[src/rtl/fetch_if.sv]
// Fetch stage bus: instruction memory read port, execute redirect and IF/ID register outputs.
interface fetch_if #(
    parameter int WIDTH1 = 32
);
    logic [WIDTH1-1:0] imem_addr;
    logic [WIDTH1-1:0] imem_rdata;
    logic              imem_wr;
    logic              redirect_valid;
    logic [WIDTH1-1:0] redirect_pc;
    logic              id_ready;
    logic              id_valid;
    logic [WIDTH1-1:0] id_instr;
    logic [WIDTH1-1:0] id_pc;
    logic              id_pred_taken;
    logic              halted;

    modport master (
        output imem_addr, imem_wr, id_valid, id_instr, id_pc, id_pred_taken, halted,
        input  imem_rdata, redirect_valid, redirect_pc, id_ready
    );

    modport slave (
        input  imem_addr, imem_wr, id_valid, id_instr, id_pc, id_pred_taken, halted,
        output imem_rdata, redirect_valid, redirect_pc, id_ready
    );
endinterface

[src/rtl/fetch_stage.sv]
// Instruction fetch: owns the PC, fills the IF/ID register, handles stall, redirect and halt.
// Define FETCH_STATIC_PREDICT_EN to predict backward B-type branches taken.
module fetch_stage #(
    parameter int                WIDTH1     = 32,
    parameter logic [WIDTH1-1:0] RESET_PC   = 32'h0000_0000,
    parameter logic [WIDTH1-1:0] HALT_INSTR = 32'h0000_5063
) (
    input  logic     clk,
    input  logic     reset,
    fetch_if.master  bus
);
    typedef enum logic {RUN, HALT} state_t;

    state_t            state;
    logic [WIDTH1-1:0] pc;
    logic [WIDTH1-1:0] next_pc;
    logic [WIDTH1-1:0] id_instr;
    logic [WIDTH1-1:0] id_pc;
    logic              id_valid;
    logic              id_pred_taken;
    logic              adv;
    logic              is_halt;
    logic              pred_bwd;

    assign adv     = !id_valid || bus.id_ready;
    assign is_halt = (bus.imem_rdata == HALT_INSTR);

`ifdef FETCH_STATIC_PREDICT_EN
    logic [WIDTH1-1:0] br_off;

    // B-type immediate; bit 31 is imm[12], so a set sign bit means a backward branch.
    assign br_off   = {{(WIDTH1-12){bus.imem_rdata[31]}}, bus.imem_rdata[7],
                       bus.imem_rdata[30:25], bus.imem_rdata[11:8], 1'b0};
    assign pred_bwd = (bus.imem_rdata[6:0] == 7'b1100011) && bus.imem_rdata[31];
    assign next_pc  = pred_bwd ? pc + br_off : pc + WIDTH1'(4);
`else
    assign pred_bwd = 1'b0;
    assign next_pc  = pc + WIDTH1'(4);
`endif

    always_ff @(posedge clk or posedge reset) begin
        if (reset) begin
            state         <= RUN;
            pc            <= RESET_PC;
            id_valid      <= 1'b0;
            id_instr      <= '0;
            id_pc         <= '0;
            id_pred_taken <= 1'b0;
        end else if (bus.redirect_valid) begin
            // Redirect squashes whatever sits in IF/ID, even if decode is stalled.
            state         <= RUN;
            pc            <= {bus.redirect_pc[WIDTH1-1:2], 2'b00};
            id_valid      <= 1'b0;
            id_pred_taken <= 1'b0;
        end else if (adv) begin
            case (state)
                RUN: begin
                    id_instr      <= bus.imem_rdata;
                    id_pc         <= pc;
                    id_valid      <= 1'b1;
                    id_pred_taken <= pred_bwd;
                    if (is_halt) state <= HALT;
                    else         pc    <= next_pc;
                end
                HALT: id_valid <= 1'b0;
                default: state <= RUN;
            endcase
        end
    end

    assign bus.imem_addr     = pc;
    assign bus.imem_wr       = 1'b0;
    assign bus.id_valid      = id_valid;
    assign bus.id_instr      = id_instr;
    assign bus.id_pc         = id_pc;
    assign bus.id_pred_taken = id_pred_taken;
    assign bus.halted        = (state == HALT);
endmodule

[src/flat_wrapper.sv]
// flat-port wrapper written by rule: the top's interface ports become plain ports
module fetch_stage_flat 
#(
    parameter int                WIDTH1     = 32,
    parameter logic [WIDTH1-1:0] RESET_PC   = 32'h0000_0000,
    parameter logic [WIDTH1-1:0] HALT_INSTR = 32'h0000_5063
)
  (clk, reset, bus_imem_addr, bus_imem_wr, bus_id_valid, bus_id_instr, bus_id_pc, bus_id_pred_taken, bus_halted, bus_imem_rdata, bus_redirect_valid, bus_redirect_pc, bus_id_ready);
  fetch_if #(.WIDTH1(WIDTH1)) bus_i ();
  input  logic clk;
  input  logic reset;
  output wire logic [$bits(bus_i.imem_addr)-1:0] bus_imem_addr;
  output wire logic [$bits(bus_i.imem_wr)-1:0] bus_imem_wr;
  output wire logic [$bits(bus_i.id_valid)-1:0] bus_id_valid;
  output wire logic [$bits(bus_i.id_instr)-1:0] bus_id_instr;
  output wire logic [$bits(bus_i.id_pc)-1:0] bus_id_pc;
  output wire logic [$bits(bus_i.id_pred_taken)-1:0] bus_id_pred_taken;
  output wire logic [$bits(bus_i.halted)-1:0] bus_halted;
  input wire logic [$bits(bus_i.imem_rdata)-1:0] bus_imem_rdata;
  input wire logic [$bits(bus_i.redirect_valid)-1:0] bus_redirect_valid;
  input wire logic [$bits(bus_i.redirect_pc)-1:0] bus_redirect_pc;
  input wire logic [$bits(bus_i.id_ready)-1:0] bus_id_ready;
  assign bus_imem_addr = bus_i.imem_addr;
  assign bus_imem_wr = bus_i.imem_wr;
  assign bus_id_valid = bus_i.id_valid;
  assign bus_id_instr = bus_i.id_instr;
  assign bus_id_pc = bus_i.id_pc;
  assign bus_id_pred_taken = bus_i.id_pred_taken;
  assign bus_halted = bus_i.halted;
  assign bus_i.imem_rdata = bus_imem_rdata;
  assign bus_i.redirect_valid = bus_redirect_valid;
  assign bus_i.redirect_pc = bus_redirect_pc;
  assign bus_i.id_ready = bus_id_ready;
  fetch_stage #(.WIDTH1(WIDTH1), .RESET_PC(RESET_PC), .HALT_INSTR(HALT_INSTR)) u_core (.clk(clk), .reset(reset), .bus(bus_i));
endmodule
[config.mk]
export PLATFORM = asap7
export DESIGN_NAME = fetch_stage_flat
export DESIGN_NICKNAME = d
export VERILOG_FILES = /design/src/rtl/fetch_if.sv /design/src/rtl/fetch_stage.sv /design/src/flat_wrapper.sv
export SDC_FILE = /design/constraint.sdc
export NUM_CORES = 1
export LEC_CHECK = 0
export ABC_AREA = 1
export BUFFER_PORTS_ARGS = -buffer_cell BUFx2_ASAP7_75t_R
export CELL_PAD_IN_SITES_DETAIL_PLACEMENT = 1
export CELL_PAD_IN_SITES_GLOBAL_PLACEMENT = 2
export CORE_MARGIN = 1
export CORE_UTILIZATION = 34
export CORNER = WC
export CTS_CLUSTER_DIAMETER = 50
export DETAILED_ROUTE_END_ITERATION = 12
export GPL_TIMING_DRIVEN = 1
export MAX_ROUTING_LAYER = M5
export PLACE_DENSITY = 0.88
export SYNTH_ARGS = -nofsm -noshare
export SYNTH_HDL_FRONTEND = slang
export SYNTH_SLANG_ARGS = --single-unit
[constraint.sdc]
# times in ps, capacitances in fF
create_clock -name clk -period 590 [get_ports clk]
set_input_delay 29.5 -clock clk [delete_from_list [all_inputs] [get_ports clk]]
set_output_delay 29.5 -clock clk [all_outputs]
set_load 2 [all_outputs]
Yosys cells after proc, flatten, opt, wreduce, memory -nomap -nowiden
Index checks and enable logic that the tools add are counted.
Word-level totals
  flip-flop bits (word level): 99
  latch bits: 0
  RAM bits: 0
  memory bits (read-only): 0
  bits of input ports: 68
  output and inout port bits: 100
  word-level logic and storage cells: 32
  memories: 0
Cells by class
  add/sub/neg operators: 1
  multipliers: 0
  div/mod/pow operators: 0
  order comparisons: 0
  equal/unequal tests: 3
  shifts and indexed selects: 0
  muxes and demuxes: 14
  bitwise logic cells: 2
  reduce and logical (&&, ||, !) cells: 6
Operators with widths (number)
  $mux W32: 4
  $add A32 B3 Y32 const B: 1
  $eq A32 B15 Y1 const B: 1
  $mux W1: 9
  $reduce_and A3 Y1: 2
  $ne A2 B2 Y1 const B: 2
  $not A1 Y1: 2
  $pmux W1 S2: 1
  $reduce_and A2 Y1: 1
  $reduce_bool A2 Y1: 1
  $logic_not A1 Y1: 1
  $logic_or A1 B1 Y1: 1

Logic depth before layout (Yosys ltp)
Gate-level depths: netlist of the first run.
  depth after elaboration: 5
  depth in mapped cells: 10
  depth with buffers taken out: 10

Worst setup path after synthesis of the first run
Ideal clock, no wire load.
  kind: register to register
  from: reg u_core.id_valid, in the netlist u_core.bus.id_valid
  to: reg u_core.pc[18], in the netlist u_core.bus.imem_addr[18]
  library setup time: 38.3 ps
  data arrival time: 360.9 ps
  required time: 551.7 ps
  slack: 190.7 ps
  stages on the path, launching flop included: 8
  path buffers: 1
  clock period less this slack: 399.3 ps
  cell sequence: DFFASRHQNx1 -> NOR2x1 -> NOR2x2 -> NAND2x1 -> AOI21x1 -> BUFx6f -> OAI21x1 -> NAND3x1
On the way
  longest elaborated chain between the ends: 4
Ends and longest elaborated chain
  start, declared: line fetch_stage.sv:19  | logic id_valid;
  start signal, assigned: line fetch_stage.sv:45  | id_valid <= 1'b0;
  start signal, assigned: line fetch_stage.sv:53  | id_valid <= 1'b0;
  start signal, assigned: line fetch_stage.sv:60  | id_valid <= 1'b1;
  $logic_not A1 Y1: line fetch_stage.sv:25  | assign adv = !id_valid || bus.id_ready;
  $logic_or A1 B1 Y1: line fetch_stage.sv:25
  $reduce_bool A2 Y1 (no source line)
  $reduce_and A3 Y1 (no source line)
  end signal, assigned: line fetch_stage.sv:52  | pc <= {bus.redirect_pc[WIDTH1-1:2], 2'b00};
  end signal, assigned: line fetch_stage.sv:63  | else pc <= next_pc;
  end, declared: line fetch_stage.sv:15  | logic [WIDTH1-1:0] pc;
Every way passes these cells.
A chain may end at the register's enable or synchronous reset.

Worst setup path in the final report of the first run
  from: reg u_core.id_valid, in the netlist u_core.bus.id_valid
  to: reg u_core.pc[5], in the netlist u_core.bus.imem_addr[5]
Same word-level chain as after synthesis.

==> results of run 1 <==
==> metrics by stage <==
stage | utilization | worst slack, ps
after CTS | 0.4525 | 111.5
after global routing | 0.4539 | 96.99
final | 0.4539 | 114.9
after detailed placement | 0.4157 | 117.7
after floorplan | - | 121.6
after global placement | 0.4157 | 114.7
==> logic make-up (layout without fill, tap and decap cells) <==
kind of cell              Yosys count  after routing  share of synthesized area
xor gates and xnor gates           12             12                    0.02244
buffers and inverters             159            412                    0.09810
AOI/OAI and AO/OA                 120            120                     0.1418
and+or+nand+nor                   285            285                     0.3211
other                               2            100                   0.001020
DFF                                94             94                     0.4155
==> worst paths after layout <==
check | from | end | slack (ps)
setup / recovery | u_core.bus.id_valid | u_core.bus.imem_addr[5] | 115
hold / removal | bus_redirect_pc[28] | u_core.bus.imem_addr[28] | 4
setup reg to reg | u_core.bus.id_valid | u_core.bus.imem_addr[5] | 115
hold reg to reg | u_core.bus.halted | u_core.bus.halted | 95
max in group asynchronous | reset | u_core.bus.imem_addr[13] | 410
min in group asynchronous | reset | u_core.bus.id_pc[30] | 11
==> state kept, by name, indices dropped and copies added (netlist names) <==
name / count
u_core.bus.id_instr: 32
u_core.bus.id_pc: 30
u_core.bus.imem_addr: 30
u_core.bus.halted: 1
u_core.bus.id_valid: 1
==> area by class of cell <==
class,instances,area share
Multi-Input combinational cell,417,0.3701
Clock inverter,6,0.004796
Clock buffer,10,0.009982
Tap cell,116,0.03008
Inverter,121,0.04874
Timing Repair Buffer,275,0.1806
Sequential cell,94,0.3168
Tie cell,100,0.03889
==> worst register-to-register path: stages (launching register included) <==
cell and delay (ps):
DFFASRHQNx1 99, NOR2x1 42, NOR2x2 28, BUFx2 91
OAI21x1 111, AO21x1 63, OAI21x1 13
==> cell usage in the layout, fill, tap and decap left out, types with 12 or more instances in the layout <==
master and n:
BUFx2 269, TIEHIx1 94, AO21x1 66, DFFASRHQNx1 94
OAI21x1 22, NAND3x1 22, AOI21x1 26, AND3x1 27
NOR2x1 98, NAND2x1 96, XOR2x2 12, AND2x2 24
INVx1 110
==> per-layer routing <==
metal / track usage / part of all wire / vias to the layer above / routed length [µm]
M1: - / - / 2634 / -
M2: 0.1825 / 0.41 / 3699 / 887
M3: 0.1669 / 0.48 / 269 / 1032
M4: 0.01619 / 0.051 / 123 / 111
M5: 0.03536 / 0.059 / 0 / 127
M6: - / 0 / 0 / 0
M7: - / 0 / - / 0
==> power breakdown <==
group          total (mW)  switching (mW)  internal [mW]
logic               0.156          0.0873         0.0677
clock network      0.0867          0.0550         0.0317
registers           0.168          0.0175          0.150
total               0.410           0.160          0.250
==> results.sh, run 1 <==
export IMPL_status="finished clean"
export IMPL_die_w_um=17.88
export IMPL_cp_buffers_inverters=1
export IMPL_overflow=0
export IMPL_fp_row_count=58
export IMPL_synth_top_area_frac=0.4155
export IMPL_cp_max_fo=26
export IMPL_worst_pin_slew_ps=237.6
export IMPL_cts_setup_buffers=0
export IMPL_antenna_cells=0
export IMPL_cp_slowest_cell="OAI21x1"
export IMPL_worstPathArrival_ps=542
export IMPL_ys_flop_type="DFFASRHQNx1"
export IMPL_yosysWarnings=1
export IMPL_area_growth_syn_to_layout_pct=31.15
export IMPL_initial_core_util=0.3461
export IMPL_hold_class="primary input to register"
export IMPL_grt_pass1_vias=6718
export IMPL_first_iter_violations=77
export IMPL_cts_resized=0
export IMPL_gp_congestion=0.5796
export IMPL_maxCapViolCount=0
export IMPL_crit_path_frequent_cell="OAI21x1"
export IMPL_multi_input_area_um2=41.63
export IMPL_hold_violations=0
export IMPL_yosysTopAreaCell="DFFASRHQNx1"
export IMPL_final_nets=1086
export IMPL_r2r_cells=6
export IMPL_fin_tns_setup_ps=0
export IMPL_drt_pass1_iterations=3
export IMPL_yosysMostFrequentCell="INVx1"
export IMPL_async_flop_share=1.000
export IMPL_finalClockSkew_ps=7.391
export IMPL_synth_area_leaders="DFFASRHQNx1 (42%), NOR2x1 (10%), NAND2x1 (9.8%)"
export IMPL_total_power_uw=410.4
export IMPL_synth_cell_type_count=24
export IMPL_yosys_top_cells_count="INVx1 (112), NOR2x1 (98), NAND2x1 (96)"
export IMPL_crit_required_ps=657
export IMPL_syn_inst=672
export IMPL_wl_um=2159
export IMPL_period_needed_ps=475.1
export IMPL_rsz0062_at_grt="no"
export IMPL_finalSetupViolCount=0
export IMPL_cts_sinks=94
export IMPL_slew_headroom=0.2575
export IMPL_p_per_area_nw_per_um2=3649
export IMPL_fin_area_um2=112.5
export IMPL_place_area_um2=103.0
export IMPL_num_vias=6725
export IMPL_max_stage_delay_ps=110
export IMPL_max_freq_ghz=2.105
export IMPL_irDropWorstVdd_uv=1196
export IMPL_fillers=1754
export IMPL_ctsHoldBuffers=102
export IMPL_worstSetupStartpointType="register"
export IMPL_clk_pin_slew_ps=46
export IMPL_hold_depth=5
export IMPL_syn_area_um2=85.76
export IMPL_clk_path_buf_depth=2
export IMPL_clk_latency_ps=98
export IMPL_die_area_um2=319.7
export IMPL_ant_nets=0
export IMPL_cts_buffers=9
export IMPL_coreArea_um2=247.8
export IMPL_htree_levels=3
export IMPL_wl_per_cell_um=1.896
export IMPL_placed_cells=1016
export IMPL_drive_gt1_frac=0.3412
export IMPL_place_port_buffers=159
export IMPL_stdcell_count=1139
export IMPL_grt_pass1_wl_um=3356
export IMPL_cts_tree="done"
export IMPL_whs_ps=4.275
export IMPL_dp_hpwl_um=1550
export IMPL_worstPathCellList="NOR2x1, NOR2x2, BUFx2, OAI21x1, AO21x1, OAI21x1"
export IMPL_synth_avg_cell_area_um2=0.1276
export IMPL_dieHeight_um=17.88
export IMPL_final_seq_area_um2=35.63
export IMPL_slew_viol_final=0
export IMPL_viasPerCell=5.904
export IMPL_path_depth=6
export IMPL_num_io_pins=168
export IMPL_grtUsageTotal=0.1068
export IMPL_finalCritPeriodShare=0.8052
export IMPL_critical_path_top_delay_family="compound AO/OA/AOI/OAI gates"
export IMPL_end_kind="register"
export IMPL_path_class="register to register"
export IMPL_p_leak_nw=985.2
export IMPL_grt_max_degree=63
export IMPL_yosys_register_bits=94
export IMPL_drc_errors=0
export IMPL_root_buffer="BUFx4"
export IMPL_seq_area_frac_synth=0.4155
Note: power is estimated with default switching activity, not from simulation.
==> run 2, diff against run 1 <==
Settings changed: CORE_UTILIZATION 34 to 31, PLACE_DENSITY 0.88 to 0.85.
Clock period 590 ps to 430 ps, I/O delays scaled along.
==> run 2 against run 1 <==
Net effect: critical path type unchanged; non-clock buffer count up 63; fmax up 15%; count of clock-buffer cells in the layout up 1.
==> results.sh, run 2 (synthesis gave the netlist of run 1 again) <==
export IMPL_status="finished clean"
export IMPL_initial_core_util=0.3141
export IMPL_reg2reg_to="u_core.bus.imem_addr[29]"
export IMPL_r2r_slack_ps=18
export IMPL_finalSetupViolCount=0
export IMPL_gp_congestion=0.6123
export IMPL_cp_slowest_cell="DFFASRHQNx1"
export IMPL_min_from="bus_redirect_pc[21]"
export IMPL_cts_sinks=94
export IMPL_rsz0062_at_grt="no"
export IMPL_whs_ps=5.776
export IMPL_p_leak_nw=1050
export IMPL_root_buffer="BUFx4"
export IMPL_hold_path_endpoint="u_core.bus.imem_addr[21]"
export IMPL_critical_path_top_delay_family="simple AND/OR/NAND/NOR gates"
export IMPL_top_register="u_core.bus.id_instr"
export IMPL_max_stage_delay_ps=118
export IMPL_layout_commonest_cell="BUFx2"
export IMPL_finalCritPeriodShare=0.9587
export IMPL_gr_usage_m3=0.1683
export IMPL_grtUsagem4=0.02050
export IMPL_worstSetupStartpointType="register"
export IMPL_clk_path_buf_depth=2
export IMPL_hold_depth=5
export IMPL_worstPathArrival_ps=479
export IMPL_hold_violations=0
export IMPL_drive_gt1_frac=0.3794
export IMPL_r2r_cells=7
export IMPL_total_power_uw=579.5
export IMPL_clockPowerShare=0.208
export IMPL_multi_input_area_um2=41.63
export IMPL_die_w_um=18.63
export IMPL_slew_viol_final=0
export IMPL_max_freq_ghz=2.426
export IMPL_grtUsageTotal=0.1063
export IMPL_worstPathCellList="NOR2x1, NAND2x2, NOR2x2, AND2x2, AOI21x1, OAI21x1, NAND3x1"
export IMPL_mostFrequentLayoutCells="BUFx2 (326), INVx1 (110), NOR2x1 (98), NAND2x1 (96)"
export IMPL_fp_row_count=61
export IMPL_cp_max_fo=8
export IMPL_final_seq_area_um2=35.63
export IMPL_worstReg2RegStart="u_core.bus.imem_addr[3]"
export IMPL_maxCapViolCount=0
export IMPL_slew_headroom=0.4580
export IMPL_drc_errors=0
export IMPL_grt_pass1_wl_um=3571
export IMPL_area_growth_syn_to_layout_pct=36.93
export IMPL_crit_required_ps=497
export IMPL_wl_um=2302
export IMPL_clk_pin_slew_ps=45
export IMPL_grt_busiest_layer="M2"
export IMPL_drt_pass1_iterations=4
export IMPL_grt_pass1_vias=7153
export IMPL_final_nets=1149
export IMPL_fillers=1899
export IMPL_p_per_area_nw_per_um2=4935
export IMPL_irDropWorstVdd_uv=2416
export IMPL_hold_class="primary input to register"
export IMPL_antenna_cells=0
export IMPL_clk_latency_ps=98
export IMPL_num_io_pins=168
export IMPL_swShare=0.3827
export IMPL_worst_pin_slew_ps=173.4
export IMPL_num_vias=7026
export IMPL_first_iter_violations=90
export IMPL_path_class="register to register"
export IMPL_overflow=0
export IMPL_dp_hpwl_um=1699
export IMPL_dieHeight_um=18.63
export IMPL_ant_nets=0
export IMPL_seqPwrFrac=0.383
export IMPL_p_int_uw=356.6
export IMPL_cp_buffers_inverters=0
export IMPL_end_kind="register"
export IMPL_cts_buffers=9
export IMPL_htree_levels=3
export IMPL_period_needed_ps=412.2
export IMPL_cts_tree="done"
export IMPL_p_comb_frac=0.409
export IMPL_finalClockSkew_ps=6.929
export IMPL_switchingPower_uw=221.8
export IMPL_largest_reg_flops=32
export IMPL_place_port_buffers=159
export IMPL_viasPerCell=5.816
export IMPL_m2_usage=0.1815
export IMPL_wl_per_cell_um=1.906
export IMPL_grt_max_degree=41
export IMPL_die_area_um2=347.2
export IMPL_fin_tns_setup_ps=0
export IMPL_coreArea_um2=273.0
## run 2: changes by cell type in the layout (fill, tap and decap cells not counted)
| cell | delta |
|---|---|
| BUFx8 | +1 |
| INVx5 | -1 |
| BUFx6f | +1 |
| BUFx3 | +4 |
| INVx3 | +2 |
| INVx4 | -1 |
| BUFx4f | +1 |
| BUFx2 | +57 |
| INVx6 | -1 |
## run 2: repair_timing
action,CTS,global route
endpoints found under the setup margin,0,9
setup buffers,0,4
resized for setup,0,2
hold buffers,130,3
endpoints found under the hold margin,102,3
## run 2: worst max-delay path by stage
stage,from,end,slack (ps),depth (start not counted)
after detailed placement,u_core.bus.imem_addr[3],u_core.bus.imem_addr[18],15,8
after CTS,u_core.bus.imem_addr[3],u_core.bus.imem_addr[18],10,8
final,u_core.bus.imem_addr[3],u_core.bus.imem_addr[29],18,7
after global placement,u_core.bus.imem_addr[3],u_core.bus.imem_addr[29],21,7
after floorplan,u_core.bus.id_valid,u_core.bus.imem_addr[18],31,7
after global routing,u_core.bus.imem_addr[11],u_core.bus.imem_addr[15],0.03,8
## run 2: power by group through the flow
stage / Clock, mW / Sequential (mW) / Combinational, mW
floorplan: 0 / 0.228 / 0.147
global placement: 0 / 0.227 / 0.218
detailed placement: 0 / 0.228 / 0.219
CTS: 0.123 / 0.223 / 0.237
global route: 0.128 / 0.224 / 0.251
finish: 0.121 / 0.222 / 0.237
## run 2: tightest hold or removal path, stage by stage
cell and delay (ps):
BUFx2 23, BUFx2 26, BUFx2 27, NAND2x1 19, NAND3x1 17
## run 2: per-stage QoR
stage / instance area (µm²) / utilization / std cells / worst slack [ps]
6_report: 117.4 / 0.4301 / 1208 / 17.75
5_1_grt: 117.4 / 0.4301 / 1208 / 0.02520
4_1_cts: 116.9 / 0.4280 / 1201 / 9.634
3_5_place_dp: 105.7 / 0.3872 / 1055 / 15.05
3_3_place_gp: 105.7 / 0.3872 / 1055 / 21.15
2_1_floorplan: 90.06 / - / 770 / 30.73
## run 2: cell type report
class                   count  share of cell area
multi-input cells         417              0.3545
flip-flops and latches     94              0.3035
repair buffers            338              0.2136
inverters                 121             0.04669
tie cells                 100             0.03725
well taps                 122             0.03030
clock buffers              11             0.01105
clock inverters             5            0.003228
## run 2: layer usage
metal | routed length (µm) | part of all wire
M3 | 1114 | 0.48
M6 | 0 | 0
M2 | 918 | 0.40
M4 | 154 | 0.067
M7 | 0 | 0
M5 | 114 | 0.050
==> run 3, diff against run 2 <==
Settings changed: HOLD_SLACK_MARGIN from default to 10.0, RECOVER_POWER from default to 50.
==> run 3 against run 2 <==
Net effect: final area up 0.27%; setup slack worse by 1.7 ps; utilization up 0.12 points; non-clock buffer count up 6; cell count up 0.50%; sequential share of layout area down 0.083 points; critical path depth up 1; wire length about the same; highest routed layer unchanged; sequential cell count unchanged; register-to-register slack worse by 2 ps; largest cell class unchanged; clock skew about the same.
==> results.sh, run 3 (synthesis gave the netlist of run 1 again) <==
export IMPL_hold_path_endpoint="u_core.bus.imem_addr[5]"
export IMPL_wl_um=2304
export IMPL_finalSetupViolCount=0
export IMPL_worstPathArrival_ps=484
export IMPL_max_freq_ghz=2.416
export IMPL_hold_class="primary input to register"
export IMPL_dieHeight_um=18.63
export IMPL_placed_cells=1055
export IMPL_final_nets=1155
export IMPL_mostFrequentLayoutCells="BUFx2 (335), INVx1 (111), NOR2x1 (98), NAND2x1 (96)"
export IMPL_critical_path_top_delay_family="simple AND/OR/NAND/NOR gates"
export IMPL_area_growth_syn_to_layout_pct=37.30
export IMPL_clk_latency_ps=98
export IMPL_finalClockSkew_ps=6.952
export IMPL_place_ws_ps=15.05
export IMPL_gp_congestion=0.6123
export IMPL_seqPwrFrac=0.384
export IMPL_swShare=0.3819
export IMPL_r2r_slack_ps=16
export IMPL_cp_max_fo=8
export IMPL_worstReg2RegStart="u_core.bus.imem_addr[3]"
export IMPL_grt_pass1_vias=7200
export IMPL_viasPerCell=5.815
export IMPL_p_int_uw=356.8
export IMPL_clk_path_buf_depth=2
export IMPL_drt_pass1_iterations=4
export IMPL_finalCritPeriodShare=0.9627
export IMPL_top_register="u_core.bus.id_instr"
export IMPL_r2r_cells=8
export IMPL_worstPathCellList="NOR2x1, NAND2x2, NOR2x2, NAND2x2, INVx2, AOI21x1, OAI21x1, NAND3x1"
export IMPL_crit_path_frequent_cell="NAND2x2"
export IMPL_maxCapViolCount=0
export IMPL_rsz0062_at_grt="yes"
export IMPL_grtUsageTotal=0.1072
export IMPL_initial_core_util=0.3141
export IMPL_num_io_pins=168
export IMPL_min_from="bus_redirect_pc[5]"
export IMPL_worst_pin_slew_ps=281.0
export IMPL_status="finished clean"
export IMPL_p_comb_frac=0.409
export IMPL_cts_tree="done"
export IMPL_coreArea_um2=273.0
export IMPL_p_leak_nw=1053
export IMPL_antenna_cells=0
export IMPL_grt_max_degree=39
export IMPL_stdcell_count=1214
export IMPL_largest_reg_flops=32
export IMPL_hold_violations=0
export IMPL_htree_levels=3
export IMPL_fp_row_count=61
export IMPL_period_needed_ps=414.0
export IMPL_hold_depth=6
export IMPL_switchingPower_uw=221.1
export IMPL_drive_gt1_frac=0.3819
export IMPL_layout_commonest_cell="BUFx2"
export IMPL_max_stage_delay_ps=118
export IMPL_num_vias=7060
export IMPL_crit_required_ps=500
export IMPL_cts_buffers=9
export IMPL_grt_pass1_wl_um=3599
export IMPL_p_per_area_nw_per_um2=4917
export IMPL_die_area_um2=347.2
export IMPL_first_iter_violations=88
export IMPL_cts_sinks=94
export IMPL_slew_headroom=0.1219
export IMPL_cp_buffers_inverters=1
export IMPL_die_w_um=18.63
export IMPL_place_port_buffers=159
export IMPL_reg2reg_to="u_core.bus.imem_addr[18]"
export IMPL_worst_slack_ps=16.02
export IMPL_clockPowerShare=0.207
export IMPL_cp_slowest_cell="DFFASRHQNx1"
export IMPL_slew_viol_final=0
export IMPL_irDropWorstVdd_uv=2412
export IMPL_overflow=0
export IMPL_path_class="register to register"
export IMPL_end_kind="register"
export IMPL_worstSetupStartpointType="register"
export IMPL_root_buffer="BUFx4"
export IMPL_dp_hpwl_um=1699
export IMPL_ant_nets=0
export IMPL_wl_per_cell_um=1.898
export IMPL_clk_pin_slew_ps=44
export IMPL_drc_errors=0
-- run 3: cell count changes in the layout (fill, tap and decap cells not counted), sizes merged --
cell,change
BUF,+6
-- run 3: what timing repair did --
| action | CTS | global route |
|---|---|---|
| endpoints found under the hold margin | 102 | 0 |
| hold buffers | 140 | 0 |
| setup endpoints to repair | 0 | 9 |
| setup buffers | 0 | 3 |
-- run 3: worst max-delay path by stage --
stage	start	endpoint	slack, ps	cells after the start
finish	u_core.bus.imem_addr[3]	u_core.bus.imem_addr[18]	16	8
CTS	u_core.bus.imem_addr[3]	u_core.bus.imem_addr[18]	10	8
global route	u_core.bus.imem_addr[8]	u_core.bus.imem_addr[18]	-2	8
global placement	u_core.bus.imem_addr[3]	u_core.bus.imem_addr[29]	21	7
floorplan	u_core.bus.id_valid	u_core.bus.imem_addr[18]	31	7
detailed placement	u_core.bus.imem_addr[3]	u_core.bus.imem_addr[18]	15	8
-- run 3: cell type report --
type,count,area [µm²]
Timing Repair Buffer,344,25.44
Fill cell,1902,155.3
Tap cell,122,3.558
Clock buffer,11,1.298
Inverter,121,5.438
Tie cell,100,4.374
Multi-Input combinational cell,417,41.63
Clock inverter,5,0.3791
Sequential cell,94,35.63
-- run 3: power groups by stage --
stage               Clock (mW)  Combinational (mW)  Sequential (mW)
finish                   0.120               0.237            0.222
CTS                      0.123               0.238            0.222
global placement             0               0.218            0.227
detailed placement           0               0.219            0.228
global route             0.128               0.251            0.224
floorplan                    0               0.147            0.228
-- run 3: worst min-delay path: stages --
cell,delay [ps]
BUFx2,24
BUFx2,28
NOR2x1,15
AO21x1,21
AO21x1,23
OAI21x1,12
-- run 3: routing by layer --
metal  routed length (µm)  global-route usage
M6                      0                   -
M5                    113             0.02746
M3                   1117              0.1702
M7                      0                   -
M4                    149             0.02095
M2                    923              0.1827
-- run 3: stage by stage --
stage	TNS (ps)	power [mW]	cell area (µm²)	utilization	hold slack, ps
6_report	0	0.5789	117.7	0.4312	16.61
5_1_grt	-4.262	0.6036	117.7	0.4312	11.31
4_1_cts	0	0.5836	117.7	0.4310	10.59
3_5_place_dp	0	0.4470	105.7	0.3872	53.78
3_3_place_gp	0	0.4449	105.7	0.3872	54.39
2_1_floorplan	0	0.3752	90.06	-	25.01
